$ cat config.mk
export PLATFORM = ihp-sg13g2
export DESIGN_NAME = uart_rx
export DESIGN_NICKNAME = d
export VERILOG_FILES = /design/src/rtl/uart_rx.sv
export SDC_FILE = /design/constraint.sdc
export NUM_CORES = 1
export LEC_CHECK = 0
export BUFFER_PORTS_ARGS = -buffer_cell sg13g2_buf_2
export CAP_MARGIN = 10
export CELL_PAD_IN_SITES_DETAIL_PLACEMENT = 0
export CELL_PAD_IN_SITES_GLOBAL_PLACEMENT = 1
export CORE_MARGIN = 25
export CORE_UTILIZATION = 40
export CTS_CLUSTER_SIZE = 5
export DETAILED_ROUTE_END_ITERATION = 10
export PLACE_DENSITY = 0.75
export SLEW_MARGIN = 20
export SYNTH_ARGS = -nofsm -noshare
export SYNTH_HDL_FRONTEND = slang
export SYNTH_SLANG_ARGS = --single-unit
$ cat constraint.sdc
create_clock -name CLK -period 3.8 [get_ports CLK]
set_input_delay 1.14 -clock CLK [delete_from_list [all_inputs] [get_ports CLK]]
set_output_delay 1.14 -clock CLK [all_outputs]
set_load 0.005 [all_outputs]
$ cat src/rtl/uart_rx.sv
`default_nettype none
// ============================================================================
//  Module      : uart_rx
//  Description : Oversampling UART receiver. 2-flop input synchronizer,
//                3-sample majority vote per bit, optional even/odd parity,
//                registered one-cycle result pulses.
//  Revision    : 1.0 - initial release
// ============================================================================
module uart_rx #(
    parameter int DATA_WIDTH = 8
) (
    input  logic                  CLK,
    input  logic                  RST,
    input  logic                  RX_IN,
    input  logic [5:0]            Prescale,
    input  logic                  PAR_EN,
    input  logic                  PAR_TYP,
    output logic [DATA_WIDTH-1:0] P_DATA,
    output logic                  data_valid,
    output logic                  par_err,
    output logic                  stp_err,
    output logic                  busy
);

    localparam int BIT_CNT_W = (DATA_WIDTH > 1) ? $clog2(DATA_WIDTH) : 1;
    localparam logic [BIT_CNT_W-1:0] C_LAST_BIT = BIT_CNT_W'(DATA_WIDTH - 1);

    typedef enum logic [2:0] {
        ST_IDLE   = 3'd0,
        ST_START  = 3'd1,
        ST_DATA   = 3'd2,
        ST_PARITY = 3'd3,
        ST_STOP   = 3'd4
    } state_t;

    logic                  rx_meta_q;
    logic                  rx_s_q;

    state_t                state_q,      state_d;
    logic [5:0]            edge_cnt_q,   edge_cnt_d;
    logic [BIT_CNT_W-1:0]  bit_cnt_q,    bit_cnt_d;
    logic [DATA_WIDTH-1:0] shift_q,      shift_d;
    logic [5:0]            prescale_q,   prescale_d;
    logic                  par_en_q,     par_en_d;
    logic                  par_typ_q,    par_typ_d;
    logic [1:0]            samp_q,       samp_d;
    logic                  par_bad_q,    par_bad_d;
    logic                  stop_bit_q,   stop_bit_d;
    logic [DATA_WIDTH-1:0] p_data_q,     p_data_d;
    logic                  data_valid_q, data_valid_d;
    logic                  par_err_q,    par_err_d;
    logic                  stp_err_q,    stp_err_d;
    logic                  busy_q,       busy_d;

    logic [5:0]            w_prescale_legal;
    logic [5:0]            w_half;
    logic [5:0]            w_samp_lo;
    logic [5:0]            w_samp_hi;
    logic [5:0]            w_bit_end;
    logic                  w_vote;

    // Bring the asynchronous serial line into the CLK domain (idle level = 1)
    always_ff @(posedge CLK) begin
        if (RST) begin
            rx_meta_q <= 1'b1;
            rx_s_q    <= 1'b1;
        end else begin
            rx_meta_q <= RX_IN;
            rx_s_q    <= rx_meta_q;
        end
    end

    // Sample positions derived from the per-frame oversampling ratio
    assign w_half    = {1'b0, prescale_q[5:1]};
    assign w_samp_lo = w_half - 6'd1;
    assign w_samp_hi = w_half + 6'd1;
    assign w_bit_end = prescale_q - 6'd1;
    // Third sample is the live value; first two were captured earlier in the bit
    assign w_vote    = (samp_q[0] & samp_q[1]) | (samp_q[0] & rx_s_q) | (samp_q[1] & rx_s_q);

    // Unsupported ratios fall back to 8x oversampling
    always_comb begin
        case (Prescale)
            6'd8, 6'd16, 6'd32: w_prescale_legal = Prescale;
            default:            w_prescale_legal = 6'd8;
        endcase
    end

    // Next-state logic: bit timing, voting, shifting and end-of-frame evaluation
    always_comb begin
        state_d      = state_q;
        edge_cnt_d   = edge_cnt_q;
        bit_cnt_d    = bit_cnt_q;
        shift_d      = shift_q;
        prescale_d   = prescale_q;
        par_en_d     = par_en_q;
        par_typ_d    = par_typ_q;
        samp_d       = samp_q;
        par_bad_d    = par_bad_q;
        stop_bit_d   = stop_bit_q;
        p_data_d     = p_data_q;
        data_valid_d = 1'b0;
        par_err_d    = 1'b0;
        stp_err_d    = 1'b0;

        if (state_q != ST_IDLE) begin
            edge_cnt_d = (edge_cnt_q == w_bit_end) ? 6'd0 : edge_cnt_q + 6'd1;
            if (edge_cnt_q == w_samp_lo) samp_d[0] = rx_s_q;
            if (edge_cnt_q == w_half)    samp_d[1] = rx_s_q;
        end

        case (state_q)
            ST_IDLE: begin
                edge_cnt_d = 6'd0;
                if (!rx_s_q) begin
                    // The detecting cycle is position 0 of the start bit, so the
                    // receiver stays phase-locked to back-to-back frames.
                    state_d    = ST_START;
                    edge_cnt_d = 6'd1;
                    prescale_d = w_prescale_legal;
                    par_en_d   = PAR_EN;
                    par_typ_d  = PAR_TYP;
                    par_bad_d  = 1'b0;
                end
            end
            ST_START: begin
                if (edge_cnt_q == w_samp_hi && w_vote) begin
                    state_d    = ST_IDLE;
                    edge_cnt_d = 6'd0;
                end else if (edge_cnt_q == w_bit_end) begin
                    state_d   = ST_DATA;
                    bit_cnt_d = '0;
                end
            end
            ST_DATA: begin
                if (edge_cnt_q == w_samp_hi) begin
                    shift_d                 = shift_q >> 1;
                    shift_d[DATA_WIDTH-1]   = w_vote;
                end
                if (edge_cnt_q == w_bit_end) begin
                    if (bit_cnt_q == C_LAST_BIT) begin
                        state_d = par_en_q ? ST_PARITY : ST_STOP;
                    end else begin
                        bit_cnt_d = bit_cnt_q + BIT_CNT_W'(1);
                    end
                end
            end
            ST_PARITY: begin
                if (edge_cnt_q == w_samp_hi) par_bad_d = ^shift_q ^ w_vote ^ par_typ_q;
                if (edge_cnt_q == w_bit_end) state_d = ST_STOP;
            end
            ST_STOP: begin
                if (edge_cnt_q == w_samp_hi) stop_bit_d = w_vote;
                if (edge_cnt_q == w_bit_end) begin
                    state_d   = ST_IDLE;
                    par_err_d = par_bad_q;
                    stp_err_d = ~stop_bit_q;
                    if (!par_bad_q && stop_bit_q) begin
                        p_data_d     = shift_q;
                        data_valid_d = 1'b1;
                    end
                end
            end
            default: begin
                state_d    = ST_IDLE;
                edge_cnt_d = 6'd0;
            end
        endcase

        busy_d = (state_d != ST_IDLE);
    end

    // State and registered outputs
    always_ff @(posedge CLK) begin
        if (RST) begin
            state_q      <= ST_IDLE;
            edge_cnt_q   <= 6'd0;
            bit_cnt_q    <= '0;
            shift_q      <= '0;
            prescale_q   <= 6'd8;
            par_en_q     <= 1'b0;
            par_typ_q    <= 1'b0;
            samp_q       <= 2'b11;
            par_bad_q    <= 1'b0;
            stop_bit_q   <= 1'b1;
            p_data_q     <= '0;
            data_valid_q <= 1'b0;
            par_err_q    <= 1'b0;
            stp_err_q    <= 1'b0;
            busy_q       <= 1'b0;
        end else begin
            state_q      <= state_d;
            edge_cnt_q   <= edge_cnt_d;
            bit_cnt_q    <= bit_cnt_d;
            shift_q      <= shift_d;
            prescale_q   <= prescale_d;
            par_en_q     <= par_en_d;
            par_typ_q    <= par_typ_d;
            samp_q       <= samp_d;
            par_bad_q    <= par_bad_d;
            stop_bit_q   <= stop_bit_d;
            p_data_q     <= p_data_d;
            data_valid_q <= data_valid_d;
            par_err_q    <= par_err_d;
            stp_err_q    <= stp_err_d;
            busy_q       <= busy_d;
        end
    end

    assign P_DATA     = p_data_q;
    assign data_valid = data_valid_q;
    assign par_err    = par_err_q;
    assign stp_err    = stp_err_q;
    assign busy       = busy_q;

endmodule
`default_nettype wire
==> results of run 1 <==
## metrics by stage
step	power, mW	hold slack, ns	instance area, sq um	util (%)	worst slack [ns]
after global routing	0.855	0.300	4770	47.5	1.69
after detailed placement	0.639	0.268	4610	45.9	1.81
after global placement	0.639	0.263	4610	45.9	1.81
after CTS	0.835	0.285	4770	47.5	1.85
after floorplan	0.631	0.244	4530	-	2.09
final	0.824	0.279	4770	47.5	1.90
## worst max-delay path, delay by kind of cell (launching register included)
kind	cells	cell delay, ns
AOI/OAI and AO/OA	2	0.44
muxes	1	0.24
and+or+nand+nor	3	0.85
DFF	1	0.25
## sequential cells by signal, indices dropped and copies added, names as in the netlist, 2 cells and up
signal / count
P_DATA: 8
prescale_q: 3
bit_cnt_q: 3
samp_q: 2
shift_q: 8
edge_cnt_q: 6
state_q: 3
## power breakdown
| part | switching [mW] | internal [mW] | total [mW] |
|---|---|---|---|
| Combinational | 0.0156 | 0.00769 | 0.0233 |
| Clock | 0.101 | 0.0909 | 0.193 |
| Sequential | 0.00207 | 0.606 | 0.608 |
| Total | 0.119 | 0.705 | 0.824 |
## cells by family (layout without fill, tap and decap cells)
| logic type | Yosys count | after routing | synth area share (%) |
|---|---|---|---|
| multiplexers | 18 | 18 | 7.73 |
| flip-flops | 43 | 43 | 49.9 |
| other | 1 | 43 | 0.172 |
| AND/OR/NAND/NOR | 107 | 107 | 23.0 |
| XOR/XNOR | 21 | 21 | 7.21 |
| buffers and inverters | 23 | 54 | 5.37 |
| AO/OA/AOI/OAI | 28 | 28 | 6.65 |
## path summary, 6_finish.rpt
| kind | slack (ns) | startpoint | cells after the start | to |
|---|---|---|---|---|
| worst min register to register | 0.28 | stop_bit_q | 1 | stp_err |
| worst min-delay path | 0.28 | stop_bit_q | 1 | stp_err |
| worst max register to register | 1.90 | prescale_q[4] | 6 | P_DATA[6] |
| worst max-delay path | 1.90 | prescale_q[4] | 6 | P_DATA[6] |
## final cells by class
class	count	area share, %
clock buffer	9	2.74
clock inverter	5	0.571
inverter	12	1.37
multi-input combinational	174	39.5
sequential	43	44.2
tie	43	6.54
timing repair buffer	28	5.10
## metal layers
layer / vias to the layer above / share of wire (%) / GRT usage, % / routed length [microns]
Metal2: 669 / 54 / 8.91 / 3350
Metal4: 0 / 0.65 / 0 / 40
Metal1: 945 / - / - / -
Metal5: - / 0 / 0 / 0
Metal3: 10 / 45 / 6.36 / 2770
## cells in the final DEF (no fill, tap or decap), types with 3 or more instances in the layout
cell type and instances:
nand4_1 6, xor2_1 12, nor2_1 17, nand2b_1 8
nor3_1 10, dfrbpq_1 43, nand3b_1 3, a21oi_1 14
buf_2 22, nor2b_1 5, mux2_1 18, nand3_1 13
tiehi 43, buf_1 6, nand2_1 15, xnor2_1 9
inv_1 17, and2_1 19, o21ai_1 7, buf_4 9
==> results.json, run 1 <==
{
  "status": "finished, final reports clean",
  "slowest_delay_ns": 0.63,
  "cts_tree": "built",
  "critical_path_class": "reg2reg",
  "grt_usage_pct": 3.75,
  "finalCritPeriodShare_pct": 50.1,
  "io_buffer_count": 22,
  "drt_wl_total_mm": 6.16,
  "slew_headroom_pct": 75.5,
  "cts-hold-fix-buffers": 0,
  "ys_seq_elements": 43,
  "worstPathArrival_ns": 2.02,
  "viasPerCell": 5.17,
  "yosysMostFrequentCell": "dfrbpq_1",
  "yosys-top-cells-area": "dfrbpq_1 50%, mux2_1 7.7%, xor2_1 4.1%",
  "final_layout_size_suffix_gt1_share_pct": 12.1,
  "fp-row-count": 26,
  "leakagePower_nw": 343,
  "cts_setup_buffers": 0,
  "drt_iter0_drc": 73,
  "max-vdd-ir-drop_v": 0.00288,
  "setup_tns_ns": 0,
  "route.detailed.drc": 0,
  "finalNetCount": 322,
  "synthFlopType": "dfrbpq_1",
  "root_buffer": "buf_4",
  "path_clk_slew_ns": 0.05,
  "cp-end-kind": "flop",
  "cp_slowest_cell": "nand4_1",
  "grt_max_degree": 9,
  "fin_crit_ns": 1.90,
  "clock_latency_ns": 0.23,
  "area_growth_pct": 12.9,
  "cts.sinks": 43,
  "yosys_warnings": 1,
  "start_util_pct": 42.1,
  "seq_area_sq_mm": 0.00211,
  "power_density_mw_per_mm2": 173,
  "setup_viol": 0,
  "grt_first_pass_wirelength_mm": 9.89,
  "synth_top_area_share_pct": 49.9,
  "syn_inst": 241,
  "firstDrtPassIters": 3,
  "htreeDepth": 3,
  "rsz0062_at_grt": "false",
  "io-pin-count": 23,
  "routabilityCongestion": 0.481,
  "skew_ns": 0.00520,
  "synth_area_leader_cell": "dfrbpq_1",
  "placedCellCount": 300,
  "die_width_microns": 153,
  "hpwlAfterDp_mm": 4.77,
  "clock_path_buffers": 2,
  "finalHoldViolCount": 0,
  "cts_made_buffers": 9,
  "required_ns": 3.91,
  "dieArea_sq_mm": 0.0233,
  "tapCellCount": 0,
  "slew_viol_final": 0,
  "grt_overflow": 0,
  "fmax_ghz": 0.525,
  "fillers": 617,
  "ys_types": 36,
  "worst_pin_slew_ns": 0.614,
  "wl_per_cell_microns": 19.6,
  "antenna_found_initial": 0,
  "ys_seq_area_share_pct": 49.9,
  "syn_avg_cell_area_sq_um": 17.5,
  "antenna_left": 0,
  "syn_area_sq_mm": 0.00423,
  "hold_path_class": "reg2reg",
  "die_h_microns": 153,
  "vias": 1624,
  "drv_cap": 0,
  "multiInputGateArea_sq_mm": 0.00189,
  "synth_common_cells": "43 x dfrbpq_1, 19 x and2_1, 18 x mux2_1",
  "cts_resized": 0,
  "crit_path_max_fanout": 8,
  "critPathLaunchType": "flop",
  "drv_fanout": 0,
  "core_area_sq_mm": 0.0100,
  "cp_cell_sequence": "nor2b_2, a21oi_1, a221oi_1, nand4_1, mux2_1, and2_1",
  "n_antenna_cell": 0,
  "grt_pass1_vias": 1665,
  "layout.cells.non_filler": 314
}
Note: power is estimated with default switching activity, not from simulation.
==> run 2: changes to the inputs <==
Settings changed: PLACE_DENSITY 0.75 to 0.78.
Clock period 3.8 ns to 1.5 ns, I/O delays scaled along.
==> results.json, run 2 (same netlist as run 1, synthesis figures left out) <==
{
  "tapCellCount": 0,
  "htreeDepth": 3,
  "drt_wl_total_mm": 6.47,
  "io_buffer_count": 22,
  "worst_pin_slew_ns": 0.312,
  "antenna_left": 0,
  "fp-row-count": 26,
  "cp-end-kind": "flop",
  "fmax_ghz": 0.736,
  "fillers": 618,
  "fin_crit_ns": 1.36,
  "wl_metal4_microns": 32,
  "path_clk_slew_ns": 0.04,
  "cts_made_buffers": 9,
  "finalHoldViolCount": 0,
  "critical_path_class": "reg2reg",
  "slew_viol_final": 0,
  "slew_headroom_pct": 87.6,
  "vias": 1678,
  "crit_path_max_fanout": 8,
  "critPathLaunchType": "flop",
  "layout.cells.non_filler": 324,
  "power_density_mw_per_mm2": 434,
  "antenna_found_initial": 0,
  "drv_fanout": 0,
  "core_area_sq_mm": 0.0100,
  "r2r_cells": 6,
  "hpwlAfterDp_mm": 4.89,
  "required_ns": 1.62,
  "final_common_cell": "tiehi",
  "grt_overflow": 0,
  "setup_viol": 0,
  "drt-metal2-wl_mm": 3.51,
  "whs_ns": 0.277,
  "cts.sinks": 43,
  "multiInputGateArea_sq_mm": 0.00189,
  "die_h_microns": 153,
  "die_width_microns": 153,
  "viasPerCell": 5.18,
  "grt_first_pass_wirelength_mm": 10.6,
  "skew_ns": 0.00649,
  "root_buffer": "buf_4",
  "setup_tns_ns": 0,
  "drv_cap": 0,
  "start_util_pct": 42.1,
  "wl_per_cell_microns": 20.0,
  "leakagePower_nw": 338,
  "dieArea_sq_mm": 0.0233,
  "rr_endpoint": "shift_q[3]",
  "fin_util_pct": 48.2,
  "grt_max_degree": 9,
  "max-vdd-ir-drop_v": 0.00287,
  "drt_iter0_drc": 62,
  "routabilityCongestion": 0.478,
  "ff2ff_setup_slack_ns": 0.14,
  "placedCellCount": 310,
  "final_layout_size_suffix_gt1_share_pct": 12.7,
  "hold_path_class": "reg2reg",
  "status": "finished, final reports clean",
  "finalNetCount": 332,
  "grt_usage_pct": 4.03,
  "min-delay-start": "par_bad_q",
  "clock_path_buffers": 2,
  "cts_tree": "built",
  "top_layer": "Metal4",
  "route.detailed.drc": 0,
  "worstPathArrival_ns": 1.47,
  "r2r-start": "edge_cnt_q[3]",
  "hold_depth": 1,
  "area_growth_pct": 14.7,
  "worstHoldEndpoint": "data_valid",
  "n_antenna_cell": 0,
  "rsz0062_at_grt": "false",
  "clock_latency_ns": 0.23,
  "most-common-layout-cells": "43 x tiehi, 42 x dfrbpq_1, 24 x buf_2",
  "finalCritPeriodShare_pct": 90.5,
  "grt_pass1_vias": 1734,
  "metal3_length_mm": 2.92,
  "firstDrtPassIters": 4,
  "io-pin-count": 23,
  "cts_setup_buffers": 0,
  "seq_area_sq_mm": 0.00211
}
==> run 2: layout make-up <==
cell class	count	share of cell area (%)
Inverter	12	1.35
Clock inverter	5	0.561
Sequential cell	43	43.5
Multi-Input combinational cell	174	38.9
Timing Repair Buffer	38	6.59
Clock buffer	9	2.69
Tie cell	43	6.44
==> run 2: repair_timing <==
action	4_1_cts	5_1_grt
hold buffers	0	0
endpoints found under the setup margin	0	20
gates resized for setup	0	2
==> run 2: worst max-delay path by stage <==
stage	start	to	slack, ns	depth (start not counted)
final	edge_cnt_q[3]	shift_q[3]	0.14	6
after global routing	edge_cnt_q[3]	shift_q[4]	0.002	6
after CTS	prescale_q[3]	busy	0.07	8
after detailed placement	prescale_q[3]	busy	0.10	8
after global placement	prescale_q[3]	busy	0.11	8
after floorplan	prescale_q[3]	P_DATA[0]	0.25	8
==> run 2: metal layers <==
metal / up-vias / GRT usage, %
Metal1: 966 / -
Metal2: 701 / 10.0
Metal3: 11 / 6.50
Metal4: 0 / 0
Metal5: - / 0
==> run 2: power by group <==
part	switching (mW)	internal, mW
clock network	0.269	0.231
registers	0.00578	1.54
logic	0.0399	0.0202
==> run 2: metrics by stage <==
stage	instance area, sq um	setup WS [ns]	power (mW)
global placement	4690	0.112	1.62
global route	4850	0.00153	2.18
detailed placement	4690	0.102	1.62
finish	4850	0.142	2.10
floorplan	4530	0.245	1.60
CTS	4840	0.0674	2.12
==> run 2: critical path, cell delays in order (launching register included) <==
cell and delay (ns):
dfrbpq_1 0.25, xor2_1 0.14, nor4_2 0.26, and2_2 0.19
nand2_2 0.16, mux2_1 0.18, and2_1 0.08
